===== config.mk =====
export PLATFORM = asap7
export DESIGN_NAME = uart_fifo_hd_ctrl
export DESIGN_NICKNAME = d
export VERILOG_FILES = /design/src/rtl/uart_fifo_pkg.sv /design/src/rtl/sync_fwft_fifo.sv /design/src/rtl/uart_fifo_hd_ctrl.sv
export SDC_FILE = /design/constraint.sdc
export NUM_CORES = 1
export LEC_CHECK = 0
export BUFFER_PORTS_ARGS = -buffer_cell BUFx3_ASAP7_75t_R
export CORE_ASPECT_RATIO = 0.8
export CORE_MARGIN = 1
export CORE_UTILIZATION = 45
export CORNER = TC
export DETAILED_ROUTE_END_ITERATION = 8
export GPL_TIMING_DRIVEN = 0
export PLACE_DENSITY = 0.66
export RECOVER_POWER = 100
export SLEW_MARGIN = 20
export SYNTH_ARGS = -nofsm -noshare
export SYNTH_HDL_FRONTEND = slang
export SYNTH_SLANG_ARGS = --single-unit

===== constraint.sdc =====
# times in ps, capacitances in fF
create_clock -name clk -period 400 [get_ports clk]
set_clock_uncertainty 10 [all_clocks]
set_input_delay 60 -clock clk [delete_from_list [all_inputs] [get_ports clk]]
set_output_delay 60 -clock clk [all_outputs]
set_load 2 [all_outputs]

===== src/rtl/uart_fifo_pkg.sv =====
// Shared types for the UART FIFO front ends: TX sequencer states and a
// helper that sizes saturating counters.
package uart_fifo_pkg;

  typedef enum logic [2:0] {
    IDLE,
    GUARD,
    LOAD,
    START,
    WAIT_ECHO
  } uart_fifo_hd_tx_state;

  // Bits needed to hold 0..max_val; never narrower than one bit.
  function automatic int cnt_width(input int max_val);
    return (max_val < 1) ? 1 : $clog2(max_val + 1);
  endfunction

endpackage


===== src/rtl/sync_fwft_fifo.sv =====
// Single-clock first-word-fall-through FIFO: the head entry is always on
// rd_data while !empty, a write becomes visible on the following cycle.
module sync_fwft_fifo #(
  parameter  int WIDTH = 8,
  parameter  int DEPTH = 16,
  localparam int LW    = $clog2(DEPTH + 1),
  localparam int AW    = $clog2(DEPTH)
) (
  input  logic             clk,
  input  logic             rst,
  input  logic             wr_en,
  input  logic [WIDTH-1:0] wr_data,
  input  logic             rd_en,
  output logic [WIDTH-1:0] rd_data,
  input  logic             flush,
  output logic             full,
  output logic             empty,
  output logic [LW-1:0]    level
);

  logic [WIDTH-1:0] mem [DEPTH];
  logic [AW-1:0]    wr_ptr;
  logic [AW-1:0]    rd_ptr;
  logic [LW-1:0]    count;
  logic             do_wr;
  logic             do_rd;

  assign full  = (count == LW'(DEPTH));
  assign empty = (count == '0);
  assign level = count;

  // A pop on a full FIFO frees the slot the same-cycle push lands in.
  assign do_rd = rd_en && !empty && !flush;
  assign do_wr = wr_en && !flush && (!full || do_rd);

  always_ff @(posedge clk or negedge rst) begin
    if (!rst) begin
      wr_ptr <= '0;
      rd_ptr <= '0;
      count  <= '0;
    end else if (flush) begin
      wr_ptr <= '0;
      rd_ptr <= '0;
      count  <= '0;
    end else begin
      if (do_wr) wr_ptr <= wr_ptr + AW'(1);
      if (do_rd) rd_ptr <= rd_ptr + AW'(1);
      if (do_wr && !do_rd)      count <= count + LW'(1);
      else if (do_rd && !do_wr) count <= count - LW'(1);
    end
  end

  always_ff @(posedge clk) begin
    if (do_wr) mem[wr_ptr] <= wr_data;
  end

  assign rd_data = mem[rd_ptr];

endmodule


===== src/rtl/uart_fifo_hd_ctrl.sv =====
// UART FIFO front end with half-duplex support: TX/RX FWFT buffering, line
// turnaround guard time, echo suppression and sticky fault flags.
module uart_fifo_hd_ctrl
  import uart_fifo_pkg::*;
#(
  parameter  int DATA_BITS    = 8,
  parameter  int FIFO_DEPTH   = 16,
  parameter  int GUARD_BITS   = 2,
  parameter  int ECHO_TIMEOUT = 24,
  localparam int LW           = $clog2(FIFO_DEPTH + 1)
) (
  input  logic                 clk,
  input  logic                 rst,
  input  logic                 hd_en,
  input  logic [DATA_BITS-1:0] tx_data,
  input  logic                 tx_wr_en,
  input  logic                 tx_flush,
  output logic                 tx_full,
  output logic [LW-1:0]        tx_level,
  output logic [DATA_BITS-1:0] rx_data,
  output logic                 rx_data_err,
  input  logic                 rx_rd_en,
  output logic                 rx_empty,
  output logic [LW-1:0]        rx_level,
  output logic                 rx_overflow,
  output logic                 echo_fault,
  input  logic                 clr_flags,
  output logic                 busy,
  output logic [DATA_BITS-1:0] core_tx_data,
  output logic                 core_tx_start,
  input  logic                 core_tx_ready,
  input  logic [DATA_BITS-1:0] core_rx_data,
  input  logic                 core_rx_valid,
  input  logic                 core_rx_error,
  input  logic                 bit_tick,
  output uart_fifo_hd_tx_state state
);

  localparam int GW = cnt_width(GUARD_BITS);
  localparam int TW = cnt_width(ECHO_TIMEOUT);

  // Handshake: core_tx_start is raised in START while core_tx_ready=1 and
  // dropped once the core pulls core_tx_ready low after seeing it; that
  // falling edge (start was high the cycle before) is the acknowledge.

  uart_fifo_hd_tx_state state_q;
  uart_fifo_hd_tx_state next_state;
  uart_fifo_hd_tx_state idle_next;

  logic [DATA_BITS-1:0] tx_head;
  logic                 tx_empty;
  logic                 tx_pop;
  logic [DATA_BITS:0]   rx_head;
  logic                 rx_full;
  logic                 rx_wr;

  logic [GW-1:0]        guard_cnt;
  logic                 guard_done;
  logic [TW-1:0]        to_cnt;
  logic                 echo_timeout;
  logic                 echo_check;
  logic                 echo_set;
  logic                 ovf_set;
  logic                 tx_ack;
  logic                 start_q;
  logic                 hd_mode;
  logic [DATA_BITS-1:0] exp_echo;

  sync_fwft_fifo #(.WIDTH(DATA_BITS), .DEPTH(FIFO_DEPTH)) u_tx_fifo (
    .clk     (clk),
    .rst     (rst),
    .wr_en   (tx_wr_en),
    .wr_data (tx_data),
    .rd_en   (tx_pop),
    .rd_data (tx_head),
    .flush   (tx_flush),
    .full    (tx_full),
    .empty   (tx_empty),
    .level   (tx_level)
  );

  sync_fwft_fifo #(.WIDTH(DATA_BITS + 1), .DEPTH(FIFO_DEPTH)) u_rx_fifo (
    .clk     (clk),
    .rst     (rst),
    .wr_en   (rx_wr),
    .wr_data ({core_rx_error, core_rx_data}),
    .rd_en   (rx_rd_en),
    .rd_data (rx_head),
    .flush   (1'b0),
    .full    (rx_full),
    .empty   (rx_empty),
    .level   (rx_level)
  );

  assign rx_data     = rx_head[DATA_BITS-1:0];
  assign rx_data_err = rx_head[DATA_BITS];
  assign state       = state_q;

  assign guard_done   = (guard_cnt == GW'(GUARD_BITS));
  assign tx_ack       = (state_q == START) && start_q && !core_tx_ready;
  assign echo_timeout = (state_q == WAIT_ECHO) && bit_tick && !core_rx_valid &&
                        (to_cnt == TW'(ECHO_TIMEOUT - 1));
  assign idle_next    = tx_empty ? IDLE : ((hd_mode && !guard_done) ? GUARD : LOAD);

  always_ff @(posedge clk or negedge rst) begin
    if (!rst) state_q <= IDLE;
    else      state_q <= next_state;
  end

  always_comb begin
    next_state = state_q;
    unique case (state_q)
      IDLE:  next_state = idle_next;
      GUARD: begin
        if (tx_empty)        next_state = IDLE;
        else if (guard_done) next_state = LOAD;
      end
      // A flush landing just before LOAD leaves nothing to send.
      LOAD:  next_state = tx_empty ? IDLE : START;
      START: begin
        if (tx_ack) next_state = hd_mode ? WAIT_ECHO : (tx_empty ? IDLE : LOAD);
      end
      WAIT_ECHO: begin
        if (core_rx_valid)     next_state = idle_next;
        else if (echo_timeout) next_state = IDLE;
      end
      default: next_state = IDLE;
    endcase
  end

  always_comb begin
    core_tx_start = (state_q == START) && core_tx_ready;
    tx_pop        = (state_q == LOAD);
    echo_check    = (state_q == WAIT_ECHO) && core_rx_valid;
    busy          = (state_q != IDLE) || !core_tx_ready || !tx_empty;
    rx_wr         = core_rx_valid && !echo_check;
    ovf_set       = rx_wr && rx_full && !rx_rd_en;
    echo_set      = (echo_check && ((core_rx_data != exp_echo) || core_rx_error)) ||
                    echo_timeout;
  end

  always_ff @(posedge clk or negedge rst) begin
    if (!rst) begin
      core_tx_data <= '0;
      exp_echo     <= '0;
      start_q      <= 1'b0;
      hd_mode      <= 1'b0;
      guard_cnt    <= GW'(GUARD_BITS);
      to_cnt       <= '0;
      rx_overflow  <= 1'b0;
      echo_fault   <= 1'b0;
    end else begin
      start_q <= core_tx_start;
      // Mode only changes between transfers so a frame never switches mid-flight.
      if (!busy) hd_mode <= hd_en;
      if ((state_q == LOAD) && !tx_empty) begin
        core_tx_data <= tx_head;
        exp_echo     <= tx_head;
      end
      if (rx_wr)                         guard_cnt <= '0;
      else if (bit_tick && !guard_done) guard_cnt <= guard_cnt + GW'(1);
      if (tx_ack)                        to_cnt <= '0;
      else if ((state_q == WAIT_ECHO) && bit_tick && !echo_timeout)
        to_cnt <= to_cnt + TW'(1);
      if (ovf_set)        rx_overflow <= 1'b1;
      else if (clr_flags) rx_overflow <= 1'b0;
      if (echo_set)       echo_fault <= 1'b1;
      else if (clr_flags) echo_fault <= 1'b0;
    end
  end

endmodule


# After elaboration in Yosys (flattened, before gate mapping)
# Memory sizes are Yosys's and may differ from the RTL's. A register that Yosys moved wholly into a read port is not among the register bits.
# Index checks and enable logic that the tools add are counted.
word_totals:
  regBits: 40
  ram_bits: 272
  word_cells: 127
  mem_count: 2
op_classes:
  addsub: 10
  eq_ne: 12
  muxes: 31
  reduce_logical: 59
mem_list:
  columns: ["memory", "words", "word_bits", "read_ports", "rd_clocked_by_memory_dff", "wr", "line_no", "text"]
  rows:
  - ["u_rx_fifo.mem", 16, 9, 1, 0, 1, "sync_fwft_fifo.sv:21", "logic [WIDTH-1:0] mem [DEPTH];"]
  - ["u_tx_fifo.mem", 16, 8, 1, 1, 1, "sync_fwft_fifo.sv:21", null]
ops:
  columns: ["operator", "count"]
  rows:
  - ["$mux W5", 7]
  - ["$logic_and A1 B1 Y1", 24]
  - ["$mux W3", 6]
  - ["$add A4 B1 Y4 const B", 4]
  - ["$logic_not A1 Y1", 16]
  - ["$mux W4", 4]
  - ["$add A5 B1 Y5 const B", 3]
  - ["$eq A5 B5 Y1 const B", 3]
  - ["$pmux W3 S5", 1]
  - ["$reduce_bool A2 Y1", 7]
  - ["$mux W2", 6]
  - ["$logic_not A5 Y1", 2]
  - ["$sub A5 B1 Y5 const B", 2]
  - ["$ne A8 B8 Y1", 1]
  - ["$mux W1", 7]
  - ["$eq A3 B2 Y1 const B", 2]
  - ["$logic_or A1 B1 Y1", 6]
  - ["$ne A3 B3 Y1 const B", 2]
  - ["$reduce_bool A3 Y1", 2]
  - ["$eq A3 B1 Y1 const B", 1]
  - ["$eq A3 B3 Y1 const B", 1]
  - ["$logic_not A3 Y1", 1]
  - ["$reduce_and A3 Y1", 1]
  - ["$add A2 B1 Y2 const B", 1]
  - ["other kinds (2)", 2]

# Longest topological paths before layout
# Gate-level depths: netlist of run 1.
depth:
  ltp_word: 11
  mapped_depth: 11
  mapped_depth_nobuf: 10

# By module
# Synthesis of run 1 repeated with hierarchy kept, for this count alone.
hier_totals:
  hier_cells: 1822
  area_unflattened_um2: 233.047
by_module_without_submodules:
  columns: ["mod", "n_inst", "cells_per_inst", "area_each_um2"]
  rows:
  - ["sync_fwft_fifo at u_rx_fifo", 1, 887, 111.902]
  - ["sync_fwft_fifo at u_tx_fifo", 1, 796, 101.914]
  - ["uart_fifo_hd_ctrl", 1, 139, 19.231]

# Worst setup path after synthesis of run 1
# OpenSTA, ideal clock, no wires.
synth_timing:
  kind: "flip-flop to flip-flop"
  from: "reg u_rx_fifo.count[2], in the netlist u_rx_fifo.level[2]"
  to: "reg u_rx_fifo.count[3], in the netlist u_rx_fifo.level[3]"
  setup_time_ps: 18.9
  arrival_ps: 366.0
  required_ps: 371.1
  slack_ps: 5.1
  stages_incl_launch_ff: 11
  n_path_buf: 0
  synth_period_minus_slack_ps: 394.9
  cell_sequence: "DFFASRHQNx1 AND4x1 AOI221x1 OA21x2 INVx2 FAx1 FAx1 INVx1 OR4x1 OA21x2 XNOR2x2"
synth_between:
  elab_chain_cells: 8
synth_lines:
  columns: ["item", "line_no", "text"]
  rows:
  - ["start: declaration", "sync_fwft_fifo.sv:24", "logic [LW-1:0] count;"]
  - ["start signal: assignment", "sync_fwft_fifo.sv:48", "if (do_wr && !do_rd) count <= count + LW'(1);"]
  - ["start signal: assignment", "sync_fwft_fifo.sv:49", "else if (do_rd && !do_wr) count <= count - LW'(1);"]
  - ["branches (longest 8 deep; another with $sub A5 B1 Y5)", null, null]
# Several ways; the timed one is not identified. The select of a mux whose other input is x is not followed.
# A chain may end at the register's enable or synchronous reset.

# Worst setup path after layout of run 1
layout_timing:
  from: "reg u_rx_fifo.rd_ptr[0]"
  to: "out rx_data[2]"
layout_between:
  elab_chain_cells: 1
layout_lines:
  columns: ["item", "line_no", "text"]
  rows:
  - ["start: declaration", "sync_fwft_fifo.sv:23", "logic [AW-1:0] rd_ptr;"]
  - ["start signal: assignment", "sync_fwft_fifo.sv:47", "if (do_rd) rd_ptr <= rd_ptr + AW'(1);"]
  - ["$mem_v2 Z16 W9", null, null]
  - ["end: declaration", "uart_fifo_hd_ctrl.sv:20", "output logic [DATA_BITS-1:0] rx_data,"]
# No other way between the ends.

==> summary.md, run 1 <==
| Metric | Value |
|---|---|
| Wire length the detailed router placed on M2 | `2410 microns` |
| Peak supply drop | `5.73 mV` |
| Synth async-reset ratio | `15.0%` |
| Final period demand of the worst path | `436 ps` |
| Max Slew Vio Count | `0` |
| Share of cells above drive strength 1 | `34.9%` |
| Final Total Pwr | `4620 uW` |
| M3 wire length | `2260 microns` |
| Slew at the pin closest to its max-slew limit | `181 ps` |
| Leakage | `0.214 uW` |
| Clock tree from TritonCTS | `done` |
| Total die area | `609 sq um` |
| Final sum of negative setup slack | `-269 ps` |
| Data arrival time of the critical path | `366 ps` |
| Deepest clock path buffer count | `3` |
| H-tree depth reported by CTS | `1` |
| M4 Wirelength | `625 microns` |
| Power per Cell Area | `18300 nW/um^2` |
| Number of unique standard cell types used by synthesis | `46` |
| Normalized max-slew margin | `43.3%` |
| Num ports | `63` |
| Initial Util | `45.8%` |
| Sequential-to-total area share from yosys stat | `42.2%` |
| Max Fanout on Critical Path | `6` |
| Weighted congestion at the end of routability-driven global placement | `0.623` |
| Wire length of the first global-routing pass | `8020 microns` |
| Clk Latency, worst-skew pair | `90 ps` |
| Unrepaired setup endpoints after global routing | `true` |
| Worst setup slack after layout | `-35.6 ps` |
| Failing checks | `negative setup slack` |
| Final net count | `1994` |
| DRC violation count after routing | `0` |
| Total track usage | `10.4%` |
| Diode count | `0` |
| Vias in the first global route | `14.3k` |
| Number of flip-flops and latches in the synthesized netlist | `320` |
| Final WL | `5380 microns` |
| Length of the first detailed-routing pass in iterations | `4` |
| Vias per Instance | `7.68` |
| Critical Setup Path Class | `flip-flop to output port` |
| Root buffer cell | `BUFx8` |
| Std-Cell Rows | `74` |
| Final number of setup-violating endpoints | `9` |
| Clk pin slew, worst setup/hold paths | `18 ps` |
| Number of violations of the max-capacitance limit | `0` |
| Hold Path Depth | `3` |
| Synth Cell Area | `231 sq um` |
| PortBufs | `55` |
| Outcome | `complete, but fails checks` |
| Final Hold Vio Count | `0` |
| Largest stage delay on the critical path | `60 ps` |
| Die boundary height | `22.3 microns` |
| Type of element capturing the critical path | `output port` |
| Total vias in the final route | `16.6k` |
| Critical path launch point type | `flip-flop` |
| Max Clk Rate | `2300 MHz` |
| Average detailed-routed wire length per instance | `2.49 microns` |
| Remaining number of nets flagged by the antenna check after routing | `0` |
| Pin count of the biggest net entering global routing | `36` |
| Critical path, cell by cell | `BUFx6f -> BUFx6f -> BUFx12f -> OA211x2 -> OA21x2 -> AO21x1 -> AO21x1 -> BUFx3` |
| Worst slack on hold paths | `2.67 ps` |
| Main synth FF type | `DFFHQNx1` |
| Sum of net half-perimeters after detailed placement | `3920 microns` |
| Yosys synthesis warning count | `1` |
| Worst hold path class | `input port to flip-flop` |
| Grt ovf | `0` |
| Area grow syn2layout | `9.18%` |
| Required time at the endpoint of the critical path | `330 ps` |
| Depth of the worst register-to-register path | `8` |
| Syn_area_per_cell | `0.128 sq um` |
| X dimension of the die | `27.3 microns` |
| CTS Sinks | `320` |
| Num CTS Buffers | `18` |
| Slowest-stage cell, CP | `DFFASRHQNx1` |
| Number of cells produced by synthesis | `1801` |
| Detailed Route Iter0 Violations | `406` |
| Standard cell core area | `505 sq um` |
| Number of filler cells placed in the layout | `2681` |
| Final clock period utilization by the worst path | `109%` |
metrics by stage:
step                util [%]  cells  setup WS (ps)  instance area (sq um)
floorplan                  -   1848           5.14                    233
global placement        48.2   2089          -23.0                    244
detailed placement      48.2   2089          -29.1                    244
CTS                     50.4   2154          -31.9                    254
global route            50.0   2161          -40.9                    253
finish                  50.0   2161          -35.6                    253
layer usage:
| metal | up-vias | track usage [%] | part of all wire [%] |
|---|---|---|---|
| M7 | - | 0 | 0 |
| M3 | 1034 | 17.9 | 42 |
| M5 | 2 | 1.26 | 1.7 |
| M4 | 83 | 2.86 | 12 |
| M2 | 9256 | 29.1 | 45 |
| M6 | 0 | 0 | 0 |
| M1 | 6230 | - | - |
power by group:
group | switching (uW) | total (uW) | internal [uW]
Sequential | 249 | 1770 | 1520
Combinational | 1030 | 2160 | 1140
Clock | 331 | 684 | 353
Total | 1610 | 4620 | 3010
worst max-delay path, delay by kind of cell, from the launching register on:
family | cells | cell delay, ps
buf+inv | 4 | 93
compound gates | 4 | 117
flops | 1 | 60
worst paths after layout:
| check | startpoint | to | slack, ps |
|---|---|---|---|
| setup / recovery | u_rx_fifo.rd_ptr[0] | rx_data[2] | -36 |
| hold / removal | core_rx_data[7] | u_rx_fifo.mem[0][7] | 3 |
| setup reg to reg | u_tx_fifo.level[2] | u_tx_fifo.mem[7][5] | 0.4 |
| hold reg to reg | u_rx_fifo.mem[10][0] | u_rx_fifo.mem[10][0] | 42 |
| max in group asynchronous | rst | to_cnt[4] | 259 |
| min in group asynchronous | rst | state[1] | 15 |
flip-flops by register name (all words and copies together) (netlist names), 5 cells and up:
signal           cells
u_tx_fifo.mem      128
u_tx_fifo.level      5
to_cnt               5
exp_echo             8
u_rx_fifo.level      5
u_rx_fifo.mem      144
what timing repair did:
| item | in CTS | in global routing |
|---|---|---|
| setup endpoints to repair | 10 | 11 |
| hold buffers | 27 | 1 |
| gates cloned | 2 | 1 |
| hold endpoints to repair | 119 | 2 |
| gates resized for setup | 43 | 9 |
| pin swaps | 0 | 1 |
| setup buffers | 4 | 5 |
synth_stat cells, types with 2 or more instances:
library cell    n  area share (%)
NOR2x1         72             2.7
OAI21x1        24             1.2
FAx1            4            0.35
XNOR2x2        19             1.3
NAND2x1       329              12
AO21x1        126             4.8
AOI21x1         3            0.15
AO32x1         10            0.50
OR4x1          18            0.79
BUFx2          91             2.9
INVx1         181             3.4
AO21x2          4            0.18
BUFx6f         14            0.88
AND5x1          4            0.20
OA21x2        188             8.3
OR3x1          83             3.1
AND2x2         47             1.8
DFFASRHQNx1    48             7.9
OR2x2          13            0.49
OA211x2       131             6.6
BUFx4f          8            0.40
AND3x1         36             1.4
BUFx12f         3            0.34
AOI221x1        2            0.18
INVx2           2           0.050
AND4x1          8            0.35
OR5x1           8            0.40
DFFHQNx1      272              34
AO222x2         2            0.15
NOR3x1          2            0.14
BUFx3          33             1.2
XOR2x2          2            0.14
area by class of cell:
class                   instances  area [sq um]  share of cell area (%)
flip-flops and latches        320          97.5                    38.6
tie cells                      48          2.10                   0.831
clock inverters                 4         0.321                   0.127
inverters                     184          8.11                    3.21
repair buffers                 95          7.67                    3.04
plain buffers                 149          12.5                    4.95
multi-input cells            1147           112                    44.4
well taps                     186          5.42                    2.15
clock buffers                  28          6.75                    2.67
cells in the final DEF, fill, tap and decap left out, drive strengths merged, types with 4 or more instances in the layout:
| cell | netlist | layout |
|---|---|---|
| TIEHI | 1 | 48 |
| AND3 | 36 | 36 |
| XNOR2 | 19 | 19 |
| AND2 | 48 | 48 |
| DFFASRHQN | 48 | 48 |
| OA21 | 188 | 188 |
| OR4 | 18 | 18 |
| OR5 | 8 | 8 |
| OR2 | 13 | 13 |
| NOR2 | 72 | 72 |
| AO32 | 10 | 10 |
| INV | 184 | 188 |
| NAND2 | 330 | 330 |
| OA211 | 131 | 131 |
| AND5 | 5 | 5 |
| FA | 4 | 4 |
| AO21 | 130 | 130 |
| DFFHQN | 272 | 272 |
| BUF | 149 | 272 |
| OAI21 | 24 | 24 |
| AND4 | 9 | 9 |
| OR3 | 83 | 83 |
kinds of logic after synthesis:
logic type | Yosys count | synth area share (%)
DFF | 320 | 42.2
AOI/OAI and AO/OA | 497 | 22.6
and+or+nand+nor | 625 | 24.2
buffers and inverters | 333 | 9.25
adders and majority gates | 4 | 0.353
xor gates and xnor gates | 21 | 1.46
other | 1 | 0.0189
Power figures use the tool's default switching activity.
==> inputs of run 2 (changes only) <==
Settings changed: CORE_UTILIZATION 45 to 35, PLACE_DENSITY 0.66 to not set.
==> run 2 against run 1 <==
Against the previous run:
- the flow still finishes with violations (negative setup slack)
- core utilization fell by 11 points
- fmax fell by 0.26%
- critical path depth did not move
- final cell count rose by 1.4%
- design area rose by 1.6%
- clock power rose by 3.9%
- via count fell by 0.31%
- power rose by 1.4%
- critical path type unchanged
- largest power group unchanged
==> summary.md, run 2 (synthesized netlist as in run 1, its figures left out) <==
| Metric | Value |
|---|---|
| Final clock period utilization by the worst path | `109% (about the same)` |
| Die boundary height | `25.0 microns (was 22.3 microns)` |
| Required time at the endpoint of the critical path | `330 ps (about the same)` |
| Root buffer cell | `BUFx8 (unchanged)` |
| Most frequent cells in the layout | `NAND2x1 (329), DFFHQNx1 (272), OA21x2 (188) (was NAND2x1 (328), DFFHQNx1 (272), OA21x2 (188))` |
| Normalized max-slew margin | `23.6% (was 43.3%)` |
| Max Fanout on Critical Path | `10 (was 6)` |
| Max Slew Vio Count | `0 (unchanged)` |
| Busiest grt layer | `M2 (unchanged)` |
| Critical Setup Path Class | `flip-flop to output port (unchanged)` |
| Largest register FFs | `144 (unchanged)` |
| Final period demand of the worst path | `437 ps (was 436 ps)` |
| Weighted congestion at the end of routability-driven global placement | `0.580 (was 0.623)` |
| M3 usage in global routing | `17.4% (was 17.9%)` |
| Sum of net half-perimeters after detailed placement | `4090 microns (was 3920 microns)` |
| Worst setup slack after layout | `-36.8 ps (was -35.6 ps)` |
| Routing usage on M2 | `22.3% (was 29.1%)` |
| Peak supply drop | `4.83 mV (was 5.73 mV)` |
| GR Layer Usage M4 | `1.75% (was 2.86%)` |
| Clk pin slew, worst setup/hold paths | `17 ps (was 18 ps)` |
| Data arrival time of the critical path | `367 ps (was 366 ps)` |
| Diode count | `0 (unchanged)` |
| Failing checks | `negative setup slack (unchanged)` |
| Share of cells above drive strength 1 | `35.3% (was 34.9%)` |
| Total die area | `768 sq um (was 609 sq um)` |
| Std-Cell Rows | `84 (was 74)` |
| Slew at the pin closest to its max-slew limit | `244 ps (was 181 ps)` |
| Reg with most FFs | `u_rx_fifo.mem (unchanged)` |
| Number of filler cells placed in the layout | `3155 (was 2681)` |
| Standard cell core area | `650 sq um (was 505 sq um)` |
| H-tree depth reported by CTS | `1 (unchanged)` |
| Critical path launch point type | `flip-flop (unchanged)` |
| Worst hold path class | `input port to flip-flop (unchanged)` |
| Vias per Instance | `7.55 (was 7.68)` |
| Average detailed-routed wire length per instance | `2.61 microns (was 2.49 microns)` |
| Type of element capturing the critical path | `output port (unchanged)` |
| Largest registers in the final layout | `u_rx_fifo.mem: 144 flops, u_tx_fifo.mem: 128 flops, exp_echo: 8 flops (unchanged)` |
| Remaining number of nets flagged by the antenna check after routing | `0 (unchanged)` |
| Clock tree from TritonCTS | `done (unchanged)` |
| Power per Cell Area | `18200 nW/um^2 (was 18300 nW/um^2)` |
| Deepest clock path buffer count | `3 (unchanged)` |
| Setup slack on the worst flop-to-flop path | `9 ps (was 0.4 ps)` |
| PortBufs | `55 (unchanged)` |
| Detailed Route Iter0 Violations | `392 (was 406)` |
| Area grow syn2layout | `11.0% (was 9.18%)` |
| DRC violation count after routing | `0 (unchanged)` |
| Grt ovf | `0 (unchanged)` |
| Max Clk Rate | `2290 MHz (was 2300 MHz)` |
| Vias in the first global route | `14.4k (was 14.3k)` |
| Final number of setup-violating endpoints | `9 (unchanged)` |
| Unrepaired setup endpoints after global routing | `true (unchanged)` |
| Num CTS Buffers | `19 (was 18)` |
| Pre-CTS setup slack | `-19.9 ps (was -29.1 ps)` |
| Most common cell after layout, fill and taps aside | `NAND2x1 (unchanged)` |
| Utilization after layout | `39.5% (was 50.0%)` |
| Final net count | `2000 (was 1994)` |
| Length of the first detailed-routing pass in iterations | `4 (unchanged)` |
| Leakage | `0.224 uW (was 0.214 uW)` |
| Total vias in the final route | `16.6k (about the same)` |
| Clk Latency, worst-skew pair | `90 ps (about the same)` |
| Pin count of the biggest net entering global routing | `47 (was 36)` |
| Final WL | `5720 microns (was 5380 microns)` |
| Final Hold Vio Count | `0 (unchanged)` |
| X dimension of the die | `30.7 microns (was 27.3 microns)` |
| Wire length of the first global-routing pass | `8360 microns (was 8020 microns)` |
| CTS Sinks | `320 (unchanged)` |
| Number of violations of the max-capacitance limit | `0 (unchanged)` |
| Total track usage | `8.79% (was 10.4%)` |
| Outcome | `complete, but fails checks (unchanged)` |
| Num ports | `63 (unchanged)` |
| Initial Util | `35.6% (was 45.8%)` |
## run 2: timing repair
item | in CTS | in global routing
endpoints found under the setup margin | 10 | 13
pin swaps | 4 | 3
hold endpoints to repair | 119 | 1
gates cloned | 2 | 1
resized for setup | 42 | 4
hold buffers | 27 | 1
setup buffers | 6 | 8
## run 2: final timing paths
check	start	depth (start not counted)	end
max in group asynchronous	rst	3	guard_cnt[1]
max	u_rx_fifo.rd_ptr[0]	8	rx_data_err
min in group asynchronous	rst	3	rx_overflow
max reg2reg	u_tx_fifo.level[2]	9	u_tx_fifo.level[3]
min	core_rx_data[3]	2	u_rx_fifo.mem[10][3]
min reg2reg	u_rx_fifo.mem[10][5]	1	u_rx_fifo.mem[10][5]
## run 2: power by group
part | total, uW | switching [uW] | internal [uW] | leakage [uW]
Combinational | 2200 | 1050 | 1160 | 0.143
Sequential | 1770 | 248 | 1520 | 0.0690
Clock | 711 | 339 | 372 | 0.0113
Total | 4680 | 1630 | 3050 | 0.224
## run 2: per-stage QoR
step	TNS, ps	instances	hold WS, ps	instance area (sq um)	total power (uW)
final	-295	2192	4.87	257	4680
after detailed placement	-19.9	2114	42.2	244	3900
after global routing	-399	2192	0.484	257	4830
after floorplan	0	1848	23.3	233	3520
after CTS	-310	2182	0.371	256	4670
after global placement	-21.2	2114	41.3	244	3890
## run 2: layout make-up
class	instances	area [sq um]	share of cell area, %
plain buffers	149	14.4	5.60
clock buffers	29	7.13	2.78
clock inverters	4	0.539	0.210
inverters	184	8.15	3.18
multi-input cells	1147	112	43.7
flip-flops and latches	320	97.5	38.0
well taps	211	6.15	2.40
tie cells	48	2.10	0.818
repair buffers	100	8.43	3.28
## run 2: critical path: stages (launching register included)
cell and delay (ps):
DFFASRHQNx1 61, BUFx6f 26, BUFx12f 23, BUFx4f 26, OA211x2 36, OR3x1 32
AND3x1 21, AO21x1 25, BUFx3 21
## run 2: routing by layer
metal / share of wire, % / wire length [microns]
M4: 8.7 / 500
M7: 0 / 0
M3: 47 / 2690
M2: 42 / 2410
M5: 2.1 / 119
M6: 0 / 0
==> inputs of run 3 (changes only) <==
Settings changed: GPL_TIMING_DRIVEN 0 to not set.
==> run 3 against run 2 <==
Against the previous run:
- the flow still finishes with violations (negative setup slack)
- first-iteration DRC count decreased by 1.8%
- fmax is 0.89% higher
- design area decreased by 2.9%
- final cell count decreased by 4.0%
- sequential cell count stayed put
- critical path depth is the same
- non-clock buffer count fell by 87
- sequential power barely moved
- core utilization shrank 1.1 points
==> summary.md, run 3 (synthesized netlist as in run 1, its figures left out) <==
| Metric | Value |
|---|---|
| Outcome | `complete, but fails checks (unchanged)` |
| Failing checks | `negative setup slack (unchanged)` |
| Largest stage delay on the critical path | `66 ps (was 61 ps)` |
| GR Layer Usage M4 | `1.30% (was 1.75%)` |
| Data arrival time of the critical path | `363 ps (was 367 ps)` |
| Share of cells above drive strength 1 | `32.5% (was 35.3%)` |
| Die boundary height | `25.0 microns (unchanged)` |
| Vias per Instance | `7.60 (was 7.55)` |
| Final period demand of the worst path | `433 ps (was 437 ps)` |
| Number of cells after detailed placement | `2035 (was 2114)` |
| Final WL | `5170 microns (was 5720 microns)` |
| Routing usage on M2 | `20.6% (was 22.3%)` |
| Wire length of the first global-routing pass | `7670 microns (was 8360 microns)` |
| Diode count | `0 (unchanged)` |
| Weighted congestion at the end of routability-driven global placement | `0.557 (was 0.580)` |
| Root buffer cell | `BUFx8 (unchanged)` |
| Total die area | `768 sq um (unchanged)` |
| Pin count of the biggest net entering global routing | `44 (was 47)` |
| Critical path launch point type | `flip-flop (unchanged)` |
| Final sum of negative setup slack | `-280 ps (was -295 ps)` |
| Number of violations of the max-capacitance limit | `0 (unchanged)` |
| Unrepaired setup endpoints after global routing | `true (unchanged)` |
| Reg with most FFs | `u_rx_fifo.mem (unchanged)` |
| Max Clk Rate | `2310 MHz (was 2290 MHz)` |
| Length of the first detailed-routing pass in iterations | `4 (unchanged)` |
| Initial Util | `35.6% (unchanged)` |
| Peak supply drop | `5.34 mV (was 4.83 mV)` |
| M3 wire length | `2370 microns (was 2690 microns)` |
| Most common cell after layout, fill and taps aside | `NAND2x1 (unchanged)` |
| CTS Sinks | `320 (unchanged)` |
| Slew at the pin closest to its max-slew limit | `175 ps (was 244 ps)` |
| Worst slack on hold paths | `4.87 ps (about the same)` |
| X dimension of the die | `30.7 microns (unchanged)` |
| Largest registers in the final layout | `u_rx_fifo.mem: 144 flops, u_tx_fifo.mem: 128 flops, exp_echo: 8 flops (unchanged)` |
| Std-Cell Rows | `84 (unchanged)` |
| Average detailed-routed wire length per instance | `2.46 microns (was 2.61 microns)` |
| Clk pin slew, worst setup/hold paths | `17 ps (about the same)` |
| Critical Setup Path Class | `flip-flop to output port (unchanged)` |
| Final Hold Vio Count | `0 (unchanged)` |
| Total track usage | `7.88% (was 8.79%)` |
| Vias in the first global route | `13.7k (was 14.4k)` |
| Leakage | `0.211 uW (was 0.224 uW)` |
| Wire length the detailed router placed on M2 | `2270 microns (was 2410 microns)` |
| Total vias in the final route | `16.0k (was 16.6k)` |
| Max Slew Vio Count | `0 (unchanged)` |
| Depth of the worst register-to-register path | `10 (was 9)` |
| Final clock period utilization by the worst path | `108% (was 109%)` |
| Critical path, cell by cell | `BUFx6f -> BUFx16f -> NAND2x1 -> OA211x2 -> OA21x2 -> AO21x1 -> AO21x1 -> BUFx3 (was BUFx6f -> BUFx12f -> BUFx4f -> OA211x2 -> OR3x1 -> AND3x1 -> AO21x1 -> BUFx3)` |
| Worst path buffer plus inverter count | `3 (was 4)` |
| Standard cell area after detailed placement | `238 sq um (was 244 sq um)` |
| Remaining number of nets flagged by the antenna check after routing | `0 (unchanged)` |
| Type of element capturing the critical path | `output port (unchanged)` |
| Power per Cell Area | `18400 nW/um^2 (was 18200 nW/um^2)` |
| Clock tree from TritonCTS | `done (unchanged)` |
| Num ports | `63 (unchanged)` |
| Final net count | `1913 (was 2000)` |
| Grt ovf | `0 (unchanged)` |
| Delay-heaviest family, CP | `compound AO/OA/AOI/OAI gates (was buffers and inverters)` |
| Sum of net half-perimeters after detailed placement | `3300 microns (was 4090 microns)` |
| Utilization after layout | `38.3% (was 39.5%)` |
| Most frequent cell on the critical path | `AO21x1` |
| Standard cell core area | `650 sq um (unchanged)` |
| Critical path depth in cells | `8 (unchanged)` |
| Deepest clock path buffer count | `3 (unchanged)` |
| Clk Latency, worst-skew pair | `92 ps (was 90 ps)` |
| Final number of setup-violating endpoints | `9 (unchanged)` |
| Area grow syn2layout | `7.73% (was 11.0%)` |
| Num CTS Buffers | `19 (unchanged)` |
| Normalized max-slew margin | `45.3% (was 23.6%)` |
| Largest register FFs | `144 (unchanged)` |
| Hold Path Depth | `2 (unchanged)` |
| Worst setup slack after layout | `-32.9 ps (was -36.8 ps)` |
| Detailed Route Iter0 Violations | `385 (was 392)` |
| Worst hold path class | `input port to flip-flop (unchanged)` |
| Busiest grt layer | `M2 (unchanged)` |
| Slowest-stage cell, CP | `DFFASRHQNx1 (unchanged)` |
| DRC violation count after routing | `0 (unchanged)` |
| PortBufs | `62 (was 55)` |
| Most frequent cells in the layout | `NAND2x1 (327), DFFHQNx1 (272), OA21x2 (188) (was NAND2x1 (329), DFFHQNx1 (272), OA21x2 (188))` |
| Fin area | `249 sq um (was 257 sq um)` |
| Number of non-filler instances in the completed layout | `2104 (was 2192)` |
| M4 Wirelength | `394 microns (was 500 microns)` |
| Max Fanout on Critical Path | `13 (was 10)` |
| Required time at the endpoint of the critical path | `330 ps (about the same)` |
| M3 usage in global routing | `15.2% (was 17.4%)` |
| H-tree depth reported by CTS | `1 (unchanged)` |
## run 3: cell count changes in the layout (fill, tap and decap cells not counted), sizes merged
cell     before  now
INV         187  192
CKINVDC       1    0
BUF         278  186
## run 3: routing by layer
layer  up-vias  share of wire (%)
M7           -                  0
M6           0                  0
M5           6                2.5
M4          97                7.6
M3         755                 46
M2        9075                 44
M1        6067                  -
## run 3: worst paths after layout
path | start | end | slack (ps)
worst max register to register | state[0] | u_rx_fifo.level[3] | 18
worst min register to register | u_rx_fifo.mem[10][7] | u_rx_fifo.mem[10][7] | 42
worst min-delay path | tx_data[5] | u_tx_fifo.mem[2][5] | 5
worst max-delay path | u_rx_fifo.rd_ptr[0] | rx_data[0] | -33
max in group asynchronous | rst | u_tx_fifo.wr_ptr[1] | 245
min in group asynchronous | rst | u_rx_fifo.wr_ptr[1] | 18
## run 3: through the flow
step                power, uW  setup WS [ps]
floorplan                3520           5.14
global placement         3840           24.8
detailed placement       3850           21.6
CTS                      4570          -38.4
global route             4750          -49.7
finish                   4590          -32.9
## run 3: area by class of cell
| class | count | area (sq um) |
|---|---|---|
| clock inverters | 8 | 0.714 |
| repair buffers | 162 | 15.8 |
| tie cells | 48 | 2.10 |
| clock buffers | 24 | 6.20 |
| fillers | 3085 | 401 |
| multi-input cells | 1147 | 113 |
| well taps | 211 | 6.15 |
| inverters | 184 | 8.15 |
| flip-flops and latches | 320 | 97.5 |
## run 3: worst reg2reg max path, stage by stage, from the launching register on
cell,delay [ps]
DFFASRHQNx1,85
AND2x4,34
AOI221x1,24
OA21x2,31
INVx2,18
FAx1,33
FAx1,37
INVx1,14
OR4x1,33
OA21x2,19
XNOR2x2,28
## run 3: power by group
group / internal (uW) / total (uW) / switching, uW
clock network: 332 / 673 / 341
logic: 1150 / 2130 / 980
registers: 1520 / 1790 / 270
## run 3: timing repair
item | CTS | global route
gates resized for setup | 9 | 11
pin swaps | 3 | 2
endpoints found under the hold margin | 120 | 0
cloned | 3 | 3
setup endpoints to repair | 9 | 10
setup buffers | 3 | 3
hold buffers | 25 | 0
